File: src/rtl/reg_cmd_ctrl.sv
// Command front end for RegFile: parses write/read frames from the serial
// receiver, strobes the RegFile, and forwards read data to the transmitter.
module reg_cmd_ctrl #(
  parameter int unsigned                  DATA_WIDTH    = 8,
  parameter int unsigned                  ADDRESS_WIDTH = 4,
  parameter logic [DATA_WIDTH-1:0]        WR_CMD        = DATA_WIDTH'(8'hAA),
  parameter logic [DATA_WIDTH-1:0]        RD_CMD        = DATA_WIDTH'(8'hBB),
  parameter int unsigned                  RD_TIMEOUT    = 16
) (
  input  logic                     CLK,
  input  logic                     RST,
  input  logic [DATA_WIDTH-1:0]    RX_P_DATA,
  input  logic                     RX_D_VLD,
  output logic                     WrEn,
  output logic                     RdEn,
  output logic [ADDRESS_WIDTH-1:0] Address,
  output logic [DATA_WIDTH-1:0]    WrData,
  input  logic [DATA_WIDTH-1:0]    RdData,
  input  logic                     RdData_Valid,
  output logic [DATA_WIDTH-1:0]    TX_P_DATA,
  output logic                     TX_D_VLD,
  input  logic                     TX_READY,
  output logic                     CMD_ERR,
  output logic                     BUSY
);

  localparam int unsigned CNT_W = $clog2(RD_TIMEOUT + 1);

  typedef enum logic [2:0] {
    IDLE    = 3'd0,
    WR_ADDR = 3'd1,
    WR_DATA = 3'd2,
    RD_ADDR = 3'd3,
    RD_WAIT = 3'd4,
    TX_SEND = 3'd5
  } state_t;

  state_t                   state_q;
  logic [ADDRESS_WIDTH-1:0] addr_q;
  logic [CNT_W-1:0]         cnt_q;
  logic                     wr_en_q;
  logic                     rd_en_q;
  logic [ADDRESS_WIDTH-1:0] address_q;
  logic [DATA_WIDTH-1:0]    wr_data_q;
  logic [DATA_WIDTH-1:0]    tx_data_q;
  logic                     tx_vld_q;
  logic                     cmd_err_q;
  logic                     busy_q;

  // Frame parser FSM; every output is a register, BUSY tracks the next state.
  always_ff @(posedge CLK) begin
    if (RST) begin
      state_q   <= IDLE;
      addr_q    <= '0;
      cnt_q     <= '0;
      wr_en_q   <= 1'b0;
      rd_en_q   <= 1'b0;
      address_q <= '0;
      wr_data_q <= '0;
      tx_data_q <= '0;
      tx_vld_q  <= 1'b0;
      cmd_err_q <= 1'b0;
      busy_q    <= 1'b0;
    end else begin
      wr_en_q   <= 1'b0;
      rd_en_q   <= 1'b0;
      cmd_err_q <= 1'b0;
      case (state_q)
        IDLE: begin
          if (RX_D_VLD) begin
            if (RX_P_DATA == WR_CMD) begin
              state_q <= WR_ADDR;
              busy_q  <= 1'b1;
            end else if (RX_P_DATA == RD_CMD) begin
              state_q <= RD_ADDR;
              busy_q  <= 1'b1;
            end else begin
              cmd_err_q <= 1'b1;
            end
          end
        end
        WR_ADDR: begin
          if (RX_D_VLD) begin
            addr_q  <= RX_P_DATA[ADDRESS_WIDTH-1:0];
            state_q <= WR_DATA;
          end
        end
        WR_DATA: begin
          if (RX_D_VLD) begin
            wr_en_q   <= 1'b1;
            address_q <= addr_q;
            wr_data_q <= RX_P_DATA;
            state_q   <= IDLE;
            busy_q    <= 1'b0;
          end
        end
        RD_ADDR: begin
          if (RX_D_VLD) begin
            rd_en_q   <= 1'b1;
            address_q <= RX_P_DATA[ADDRESS_WIDTH-1:0];
            cnt_q     <= '0;
            state_q   <= RD_WAIT;
          end
        end
        RD_WAIT: begin
          // Bytes arriving while a read is outstanding are dropped and flagged.
          cmd_err_q <= RX_D_VLD;
          cnt_q     <= cnt_q + CNT_W'(1);
          if (RdData_Valid) begin
            tx_data_q <= RdData;
            tx_vld_q  <= 1'b1;
            state_q   <= TX_SEND;
          end else if (cnt_q == CNT_W'(RD_TIMEOUT - 1)) begin
            cmd_err_q <= 1'b1;
            state_q   <= IDLE;
            busy_q    <= 1'b0;
          end
        end
        TX_SEND: begin
          cmd_err_q <= RX_D_VLD;
          if (TX_READY) begin
            tx_vld_q <= 1'b0;
            state_q  <= IDLE;
            busy_q   <= 1'b0;
          end
        end
        default: begin
          state_q <= IDLE;
          busy_q  <= 1'b0;
        end
      endcase
    end
  end

  assign WrEn      = wr_en_q;
  assign RdEn      = rd_en_q;
  assign Address   = address_q;
  assign WrData    = wr_data_q;
  assign TX_P_DATA = tx_data_q;
  assign TX_D_VLD  = tx_vld_q;
  assign CMD_ERR   = cmd_err_q;
  assign BUSY      = busy_q;

endmodule
File: config.mk
export PLATFORM = ihp-sg13g2
export DESIGN_NAME = reg_cmd_ctrl
export DESIGN_NICKNAME = d
export VERILOG_FILES = /design/src/rtl/reg_cmd_ctrl.sv
export SDC_FILE = /design/constraint.sdc
export NUM_CORES = 1
export LEC_CHECK = 0
export ABC_AREA = 0
export ABC_CLOCK_PERIOD_IN_PS = 1800
export BUFFER_PORTS_ARGS = -buffer_cell sg13g2_buf_2
export CELL_PAD_IN_SITES_DETAIL_PLACEMENT = 1
export CELL_PAD_IN_SITES_GLOBAL_PLACEMENT = 2
export CORE_UTILIZATION = 39
export CTS_BUF_LIST = sg13g2_buf_4 sg13g2_buf_8
export CTS_CLUSTER_SIZE = 8
export DETAILED_ROUTE_END_ITERATION = 10
export GPL_TIMING_DRIVEN = 0
export PLACE_DENSITY = 0.87
export SLEW_MARGIN = 25
export SYNTH_ARGS = -nofsm -noshare
export SYNTH_HDL_FRONTEND = slang
export SYNTH_SLANG_ARGS = --single-unit
File: constraint.sdc
create_clock -name CLK -period 1.8 [get_ports CLK]
set_input_delay 0.18 -clock CLK [delete_from_list [all_inputs] [get_ports CLK]]
set_output_delay 0.18 -clock CLK [all_outputs]
set_load 0.05 [all_outputs]
Word level (Yosys, flattened, before mapping)
Cells that the tools add are included.
- bits in registers: 37
- word-level logic and storage cells: 80
- add/subtract/negate cells: 1
- equality and inequality tests: 18
- multiplexer cells: 32
- bitwise gates (word level): 3
- reduce and logical (&&, ||, !) cells: 15
- operator list (cell ; number):
    3-bit 2-to-1 mux ; 9
    3-bit one-hot mux with 6 select lines ; 1
    8-bit equality test, second input constant ; 2
    2-bit != test, second input constant ; 8
    1-bit 2-to-1 mux ; 14
    7-bit AND reduction ; 2
    5-bit one-hot mux with 2 select lines ; 1
    4-bit 2-to-1 mux ; 2
    4-bit one-hot mux with 2 select lines ; 1
    2-bit AND reduction ; 4
    3-bit by 2-bit equality test with 1-bit output, second input constant ; 2
    3-bit equality test, second input constant ; 2
    3-bit != test, second input constant ; 2
    3-bit AND reduction ; 2
    2-bit nonzero test ; 3
    2-bit OR reduction ; 3
    5-bit by 1-bit adder with 5-bit output, second input constant ; 1
    5-bit by 4-bit equality test with 1-bit output, second input constant ; 1
    5-bit 2-to-1 mux ; 1
    1-bit one-hot mux with 5 select lines ; 1
    3-bit by 1-bit equality test with 1-bit output, second input constant ; 1
    3-bit zero test ; 1
    1-bit NOT ; 3
    1-bit one-hot mux with 3 select lines ; 1
    1-bit one-hot mux with 2 select lines ; 1

Logic depth before layout (Yosys ltp)
Gate-level depths: netlist of the first run.
- depth in word-level cells: 5
- gate-level depth with buffers: 8
- mapped depth without buffers: 5

Worst setup path after synthesis of the first run
Ideal clock, no wire load.
- kind: reg-to-reg
- from: register state_q[1]
- to: register state_q[0]
- library setup time: 0.122 ns
- data arrival time: 0.836 ns
- setup slack: 0.842 ns
- cell stages (with the launch flop): 7
- path buffers: 1
- period minus slack after synthesis: 0.958 ns
- cells stage by stage: dfrbpq_1 > buf_8 > nor2_2 > nand2_2 > o21ai_1 > mux2_1 > nor2_1
- word-level cells in the longest chain between the ends: 3
- elaborated cells between the ends (all ways): 15
- those cells by class: eq/ne (12); mux (1); reduce/logical (2)
- RTL lines (item ; line ; source):
    start: declaration ; 38 ; state_t state_q;
    start signal: assignment ; 53 ; state_q <= IDLE;
    start signal: assignment ; 72 ; state_q <= WR_ADDR;
    start signal: assignment ; 75 ; state_q <= RD_ADDR;
    3-bit equality test, or another cell as far along ; 68 ; case (state_q)
    3-bit != test (no source line) / 2-bit != test (equally long branches) ; n/a ;
    7-bit AND reduction (no source line) ; n/a ;
Several ways; a longest one is shown, not always the timed one.
A chain may end at the register's enable or synchronous reset.

Worst setup path in the final report of the first run
- from: register state_q[0]
- to: register wr_data_q[7], in the netlist WrData[7]
- word-level cells in the longest chain between the ends: 2
- RTL lines (item ; line ; source):
    3-bit by 2-bit equality test with 1-bit output ; 68 ;
    2-bit AND reduction (no source line) ; n/a ;
    end signal: assignment ; 59 ; wr_data_q <= '0;
    end signal: assignment ; 92 ; wr_data_q <= RX_P_DATA;
    end: declaration ; 44 ; logic [DATA_WIDTH-1:0] wr_data_q;
Every way passes these cells.

==> flow_summary.ini, run 1 <==
[status]
status = finished clean

[cts]
cts-buffers-inserted = 9
clk_latency_ns = 0.22
cts_max_path_buffers = 2
path_clk_slew_ns = 0.04
root_buffer = buf_4
cts.sinks = 37
post-cts-setup-buffers = 0
h-tree-depth = 3
cts_resized = 0
hold_buffers = 0
cts_tree = done

[sta]
rsz0062_at_grt = no
drv_fanout = 0
worst_pin_slew_ns = 0.249
finalCriticalPeriod_ns = 1.32
setup_tns_ns = 0
relSlewSlack_pct = 90.1
setup_viol = 0
fmax_ghz = 0.759
skew_ns = 0.00473
hold_viol = 0
slew_viol_final = 0
finalCritPeriodShare_pct = 73.2

[floorplanning]
rows = 24
die_y_um = 127
die_x_um = 127
start_util_pct = 39.9
io_pins = 46
core_sq_mm = 0.00836
tap_cells = 0
dieArea_sq_mm = 0.0162

[pwr]
total_power_mw = 1.70
leakage_nw = 246
vdd_drop_max_uv = 3290
pwr_density_cell_mw_per_mm2 = 405

[setup_path]
startpoint_type = register
crit_type = register to register
reg2reg_from = state_q[0]
crit_fanout = 8
worstPathRequired_ns = 1.89
crit_start = state_q[0]
arrival_ns = 1.41
crit_path_end_kind = register

[detailed_routing]
drt_iter0_drc = 67
antenna_left = 0
post_drt_wl_per_cell_um = 22.0
vias_per_cell = 5.04
drt_first_pass_iters = 4
finalWirelength_mm = 6.67
route.detailed.drc = 0
vias = 1526

[final_layout]
num_antenna_cells = 0
drive_gt1_share_pct = 23.4
num-fill-cells = 604
finalNetCount = 323
fin_cells = 303
area_growth_pct = 26.0

[min_path]
hp-class = input pin to register
hp-start = RST

[grt]
grt_antenna_before_repair = 0
gr-total-overflow = 0
grt_pass1_vias = 1648
grt_start_max_net_pins = 9
track_usage_pct = 5.96
grt_pass1_wl_mm = 10.6

[place]
dp_hpwl_mm = 5.30
place_inst = 291
port_buffers = 44
gp_congestion = 0.504

[synth]
ys_seq_area_share_pct = 54.4
ys_seq_elements = 37
yosysWarnings = 1
syn_avg_cell_area_sq_um = 16.4
syn_area_sq_mm = 0.00333
yosys.cell_types.count = 34
synthCells = 203

[flow_run]
drv_cap = 0
==> area by class of cell <==
| type | instances | area (sq um) | area share [%] |
|---|---|---|---|
| tie | 37 | 269 | 6.40 |
| multi-input combinational | 152 | 1370 | 32.7 |
| buffer | 9 | 116 | 2.77 |
| inverter | 4 | 25.4 | 0.605 |
| sequential | 37 | 1810 | 43.2 |
| timing repair buffer | 52 | 457 | 10.9 |
| clock buffer | 9 | 131 | 3.11 |
| clock inverter | 3 | 16.3 | 0.389 |
==> critical path, stage by stage (launching register included) <==
cell and delay (ns):
dfrbpq_1 0.20, buf_4 0.10, buf_1 0.17, inv_2 0.06
buf_1 0.15, nand2b_1 0.12, buf_1 0.22, nand2_1 0.10
a21oi_1 0.09
==> metal layers <==
layer | routed length, um | share of wire, % | GRT usage (%)
Metal2 | 4060 | 61 | 16.3
Metal3 | 2550 | 38 | 8.45
Metal5 | 0 | 0 | 0
Metal4 | 58 | 0.87 | 0
==> through the flow <==
stage	hold WS [ns]	area, sq um	setup slack (ns)	util, %
detailed placement	0.285	4050	0.448	48.5
global placement	0.283	3990	0.667	47.8
finish	0.0680	4200	0.483	50.2
CTS	0.0621	4200	0.429	50.2
global route	0.0511	4200	0.322	50.2
floorplan	0.277	3590	0.842	-
==> registers in the layout, indices dropped and copies added (netlist names) <==
register   flops
TX_P_DATA      8
WrData         8
cnt_q          5
Address        4
addr_q         4
state_q        3
BUSY           1
CMD_ERR        1
RdEn           1
TX_D_VLD       1
WrEn           1
==> cells in the mapped netlist <==
cell type | n | area [sq um]
nand2_1 | 53 | 385
dfrbpq_1 | 37 | 1810
a21oi_1 | 35 | 318
nor2_1 | 15 | 109
nand2b_1 | 8 | 72.6
o21ai_1 | 5 | 45.4
and2_1 | 3 | 27.2
buf_1 | 3 | 21.8
nor2b_1 | 3 | 27.2
nor3_1 | 3 | 27.2
a21o_1 | 2 | 25.4
a22oi_1 | 2 | 21.7
buf_2 | 2 | 18.1
buf_4 | 2 | 29.0
buf_8 | 2 | 47.2
inv_1 | 2 | 10.9
inv_2 | 2 | 14.5
mux2_1 | 2 | 36.3
nand2_2 | 2 | 21.8
nand3_1 | 2 | 18.1
nand3b_1 | 2 | 25.4
nor2_2 | 2 | 21.8
nor4_1 | 2 | 21.8
nor4_2 | 2 | 43.5
a21oi_2 | 1 | 14.5
nand2b_2 | 1 | 14.5
nor3_2 | 1 | 16.3
or2_1 | 1 | 9.07
or3_1 | 1 | 12.7
or3_2 | 1 | 14.5
or4_1 | 1 | 14.5
tiehi | 1 | 7.26
xnor2_1 | 1 | 14.5
xor2_1 | 1 | 14.5
==> where the power goes <==
part	switching, mW	internal, mW
logic	0.108	0.0642
clock network	0.192	0.188
registers	0.00695	1.14
==> logic make-up after synthesis <==
family | count (synthesis) | share of synthesized area (%)
buf+inv | 13 | 4.25
simple gates | 103 | 26.5
flops | 37 | 54.4
other cells | 1 | 0.218
compound gates | 45 | 12.7
xor+xnor | 2 | 0.871
mux | 2 | 1.09
==> final timing paths <==
| kind | endpoint | slack [ns] | cells past startpoint |
|---|---|---|---|
| max reg2reg | WrData[7] | 0.48 | 8 |
| max | WrData[7] | 0.48 | 8 |
| min | WrData[6] | 0.07 | 2 |
| min reg2reg | WrData[6] | 0.29 | 2 |
==> layout by cell type (no fill, tap or decap), drive strengths merged <==
master   n
or2      1
nor2    17
xnor2    1
mux2     2
dfrbpq  37
nor4     4
nor2b    3
and2     3
or3      2
nand2   55
nand3b   2
xor2     1
nand2b   9
nor3     4
tiehi   37
o21ai    5
a22oi    2
buf     70
a21o     2
nand3    2
a21oi   36
inv      7
or4      1
No activity file was read; power rests on OpenSTA's default activity.
==> run 2: changes to the inputs <==
- ABC_CLOCK_PERIOD_IN_PS: 1800 -> 1300
- CORE_UTILIZATION: 39 -> 36
- PLACE_DENSITY: 0.87 -> 0.81
- clock period: 1.8 -> 1.3 ns (I/O delays scaled with it)
==> run 2 against run 1 <==
  * Clock skew is essentially flat
  * Largest power group unchanged
  * Clock-buffer cell count is the same
  * Worst setup slack lost 0.38 ns
  * Sequential share of layout area shrank 0.28 points
  * Routed wire length grew 5.4%
  * Design area grew 0.65%
  * Critical path depth shrank 1
==> flow_summary.ini, run 2 (synthesis gave the netlist of run 1 again) <==
[sta]
fin_ws_ns = 0.107
rsz0062_at_grt = no
relSlewSlack_pct = 88.9
worst_pin_slew_ns = 0.278
fmax_ghz = 0.838
finalCritPeriodShare_pct = 91.8
slew_viol_final = 0
finalCriticalPeriod_ns = 1.19
drv_fanout = 0
hold_viol = 0
skew_ns = 0.00450
setup_viol = 0

[cts]
root_buffer = buf_4
h-tree-depth = 3
cts_max_path_buffers = 2
path_clk_slew_ns = 0.04
cts_tree = done
clk_latency_ns = 0.23
cts-buffers-inserted = 9
cts.sinks = 37

[floorplanning]
dieArea_sq_mm = 0.0172
die_y_um = 131
start_util_pct = 36.9
tap_cells = 0
die_x_um = 131
rows = 25
core_sq_mm = 0.00903
io_pins = 46

[grt]
grt_start_max_net_pins = 9
gr-total-overflow = 0
track_usage_pct = 5.92
grt_pass1_vias = 1702
grt_pass1_wl_mm = 11.0
grt_antenna_before_repair = 0

[final_layout]
final_common_cell = nand2_1
seq_area_sq_mm = 0.00181
finalNetCount = 324
num-fill-cells = 653
multiInputGateArea_sq_mm = 0.00137
fin_cells = 304
layout_common_cells = 53 x nand2_1, 48 x buf_2, 37 x dfrbpq_1, 37 x tiehi, 35 x a21oi_1
area_growth_pct = 26.8
num_antenna_cells = 0
drive_gt1_share_pct = 24.3
fin_util_pct = 46.8

[place]
port_buffers = 44
dp_hpwl_mm = 5.50
pre_cts_slack_ns = -0.0317
gp_congestion = 0.502
place_inst = 291

[setup_path]
crit_fanout = 8
path_cells = buf_8 > nand3b_1 > buf_2 > buf_1 > nor2_2 > nand2_1 > a21oi_1
crit_start = state_q[1]
crit_type = register to register
cp_num_buf_inv = 3
critPathTopFamily = simple AND/OR/NAND/NOR gates
cp.depth = 7
startpoint_type = register
reg2reg_setup_slack_ns = 0.11
reg2reg_to = WrData[3]
crit_path_end = WrData[3]
r2r_cells = 7
reg2reg_from = state_q[1]
arrival_ns = 1.29
crit_path_end_kind = register
cp_slowest_cell = nor2_2
worstPathRequired_ns = 1.40
crit_path_max_incr_delay_ns = 0.20

[detailed_routing]
vias = 1561
route.detailed.drc = 0
antenna_left = 0
drt_first_pass_iters = 4
metal3_length_mm = 2.87
post_drt_wl_per_cell_um = 23.1
wl_metal2_mm = 4.11
finalWirelength_mm = 7.03
drt_iter0_drc = 68
metal4_length_um = 58
vias_per_cell = 5.13

[min_path]
hp-class = input pin to register

[flow_run]
drv_cap = 0

[pwr]
leakage_nw = 287
pwr_density_cell_mw_per_mm2 = 563
vdd_drop_max_uv = 4990

[status]
status = finished clean
==> run 2: cell count changes in the layout (fill, tap and decap cells not counted) <==
cell           change
buf_4              +1
buf_2              +2
buf_1              -3
dlygate4sd3_1      +1
==> run 2: how the worst min path moves through the flow <==
stage / depth (start not counted) / end / startpoint / slack (ns)
4_1_cts: 3 / WrData[6] / RX_P_DATA[6] / 0.06
3_5_place_dp: 2 / WrData[6] / RST / 0.25
2_1_floorplan: 2 / CMD_ERR / RX_D_VLD / 0.23
6_report: 3 / TX_P_DATA[6] / RdData[6] / 0.07
5_1_grt: 3 / WrData[5] / RX_P_DATA[5] / 0.05
3_3_place_gp: 2 / state_q[1] / RST / 0.27
==> run 2: per-stage QoR <==
| stage | power (mW) | TNS, ns | instance area [sq um] | hold WS [ns] |
|---|---|---|---|---|
| 3_5_place_dp | 1.85 | -0.0504 | 4050 | 0.247 |
| 3_3_place_gp | 1.84 | 0 | 3990 | 0.266 |
| 4_1_cts | 2.40 | 0 | 4220 | 0.0627 |
| 6_report | 2.38 | 0 | 4230 | 0.0697 |
| 5_1_grt | 2.47 | 0 | 4230 | 0.0548 |
| 2_1_floorplan | 1.77 | 0 | 3590 | 0.227 |
==> run 2: tightest hold or removal path, cell delays in order <==
cell and delay (ns):
buf_2 0.06, nand2_1 0.03, a21oi_1 0.05
==> run 2: timing repair <==
item	in CTS	in global routing
setup buffers	0	0
cloned	0	0
gates resized for setup	1	3
endpoints found under the hold margin	1	0
endpoints found under the setup margin	7	11
hold buffers	1	0
==> run 2: layout make-up <==
class / count / share of cell area, %
Inverter: 4 / 0.601
Tie cell: 37 / 6.35
Timing Repair Buffer: 53 / 11.5
Sequential cell: 37 / 42.9
Clock inverter: 3 / 0.386
Multi-Input combinational cell: 152 / 32.5
Clock buffer: 9 / 3.09
Buffer: 9 / 2.75
==> run 2: per-layer routing <==
| layer | GRT usage [%] | vias up | share of wire [%] |
|---|---|---|---|
| Metal2 | 16.4 | 681 | 58 |
| Metal5 | 0 | - | 0 |
| Metal1 | - | 872 | - |
| Metal3 | 8.32 | 8 | 41 |
| Metal4 | 0 | 0 | 0.82 |
==> run 2: where the power goes <==
part / internal [mW] / switching [mW]
logic: 0.0934 / 0.153
registers: 1.58 / 0.0103
clock network: 0.261 / 0.279
total: 1.93 / 0.443
==> run 3: changes to the inputs <==
- BUFFER_PORTS_ARGS: -buffer_cell sg13g2_buf_2 -> default
- CORE_UTILIZATION: 36 -> 41
- DONT_BUFFER_PORTS: default -> 1
==> run 3 against run 2 <==
  * Hold slack got worse by 0.055 ns
  * Via count down 7.9%
  * Routed wire length shrank 4.9%
  * Sequential power increased by 3%
  * Combinational power fell by 28%
  * Utilization increased by 2.9 points
  * Die area is 9.0% lower
  * Fmax rose by 2.4%
  * Sequential share of layout area grew 3.9 points
  * First-iteration DRC count down 29%
  * Design area down 8.2%
==> flow_summary.ini, run 3 (synthesis gave the netlist of run 1 again) <==
[grt]
use_metal3_pct = 10.0
grt_pass1_wl_mm = 10.3
gr-total-overflow = 0
grt_antenna_before_repair = 0
track_usage_pct = 6.11
use_metal2_pct = 15.1
grt_pass1_vias = 1548
grt_start_max_net_pins = 9
busiest_layer = Metal2
metal4_usage_pct = 0

[setup_path]
reg2reg_from = state_q[0]
reg2reg_to = cnt_q[1]
crit_start = state_q[0]
startpoint_type = register
crit_path_end = cnt_q[1]
arrival_ns = 1.26
cp_common_cell = buf_2
reg2reg_setup_slack_ns = 0.13
worstPathRequired_ns = 1.40
path_cells = buf_4 > buf_2 > inv_2 > buf_2 > or2_1 > and2_1 > o21ai_1 > a21oi_1
cp.depth = 8
crit_type = register to register
crit_path_max_incr_delay_ns = 0.20
r2r_cells = 8
critPathTopFamily = buffers and inverters
cp_num_buf_inv = 4
crit_path_end_kind = register
crit_fanout = 8
cp_slowest_cell = dfrbpq_1

[floorplanning]
io_pins = 46
start_util_pct = 42.7
rows = 23
die_y_um = 125
tap_cells = 0
die_x_um = 125
core_sq_mm = 0.00780
dieArea_sq_mm = 0.0157

[sta]
setup_tns_ns = 0
fmax_ghz = 0.858
worst_pin_slew_ns = 0.253
relSlewSlack_pct = 89.9
skew_ns = 0.00478
setup_viol = 0
holdWs_ns = 0.0152
finalCritPeriodShare_pct = 89.7
fin_ws_ns = 0.134
slew_viol_final = 0
rsz0062_at_grt = no
finalCriticalPeriod_ns = 1.17
drv_fanout = 0
hold_viol = 0

[detailed_routing]
drt_first_pass_iters = 2
route.detailed.drc = 0
antenna_left = 0
post_drt_wl_per_cell_um = 25.4
finalWirelength_mm = 6.69
drt_iter0_drc = 48
vias_per_cell = 5.46
vias = 1437

[pwr]
vdd_drop_max_uv = 3800
leakage_nw = 232
switchingPower_uw = 405
combPwrFrac_pct = 7.7
p_clk_share_pct = 22.3
total_power_mw = 2.32
pwr_density_cell_mw_per_mm2 = 599
pwr-share-seq_pct = 70.1
power.internal_mw = 1.92
switching_share_pct = 17.4

[cts]
clk_latency_ns = 0.22
cts_tree = done
path_clk_slew_ns = 0.04
cts_max_path_buffers = 2
h-tree-depth = 3
root_buffer = buf_4
cts-buffers-inserted = 9
cts.sinks = 37

[final_layout]
num_antenna_cells = 0
layout_common_cells = 53 x nand2_1, 37 x dfrbpq_1, 37 x tiehi
final_common_cell = nand2_1
finalNetCount = 283
area_growth_pct = 16.3
design_area_sq_mm = 0.00388
drive_gt1_share_pct = 11.8

[status]
status = finished clean

[place]
port_buffers = 0
gp_congestion = 0.512
dp_hpwl_mm = 5.42
pre_cts_slack_ns = 0.0179
dpl_cell_area_sq_mm = 0.00365

[min_path]
hp-class = input pin to register

[flow_run]
drv_cap = 0
[run 3: cell types whose count changed in the layout (fill, tap and decap cells not counted), sizes merged]
cell and change:
buf -43, dlygate4sd3 +2
[run 3: area by class of cell]
class | count | area [sq um]
Buffer | 9 | 116
Clock buffer | 9 | 131
Clock inverter | 3 | 16.3
Fill cell | 547 | 3930
Inverter | 4 | 25.4
Multi-Input combinational cell | 152 | 1370
Sequential cell | 37 | 1810
Tie cell | 37 | 269
Timing Repair Buffer | 12 | 136
[run 3: timing repair]
action,CTS,global route
endpoints found under the setup margin,1,12
pin swaps,0,1
cloned,0,0
hold endpoints to repair,1,2
gates resized for setup,1,2
hold buffers,1,2
setup buffers,0,1
[run 3: metrics by stage]
step | cells | util (%)
CTS | 260 | 48.9
global placement | 239 | 46.1
floorplan | 239 | -
detailed placement | 247 | 46.8
finish | 263 | 49.7
global route | 263 | 49.7
[run 3: metal layers]
| metal | part of all wire [%] | wire (um) |
|---|---|---|
| Metal3 | 46 | 3090 |
| Metal5 | 0 | 0 |
| Metal2 | 53 | 3580 |
| Metal4 | 0.31 | 21 |
[run 3: power by group through the flow]
stage	combinational (mW)	sequential, mW	clock (mW)
2_1_floorplan	0.126	1.64	0
3_3_place_gp	0.153	1.65	0
3_5_place_dp	0.164	1.65	0
4_1_cts	0.167	1.63	0.535
5_1_grt	0.201	1.63	0.581
6_report	0.178	1.63	0.517
[run 3: worst min path at each step]
stage / endpoint / start / slack (ns) / cells past startpoint
after CTS: TX_P_DATA[0] / RdData[0] / 0.003 / 2
after detailed placement: CMD_ERR / RX_D_VLD / 0.23 / 2
final: TX_P_DATA[3] / RdData[3] / 0.02 / 2
after global placement: CMD_ERR / RX_D_VLD / 0.23 / 2
after global routing: WrData[4] / RX_P_DATA[4] / 0.0004 / 2
after floorplan: CMD_ERR / RX_D_VLD / 0.23 / 2
[run 3: worst register-to-register path, stage by stage, from the launching register on]
cell      delay, ns
dfrbpq_1       0.20
buf_4          0.10
buf_2          0.12
inv_2          0.05
buf_2          0.11
or2_1          0.16
and2_1         0.12
o21ai_1        0.10
a21oi_1        0.07
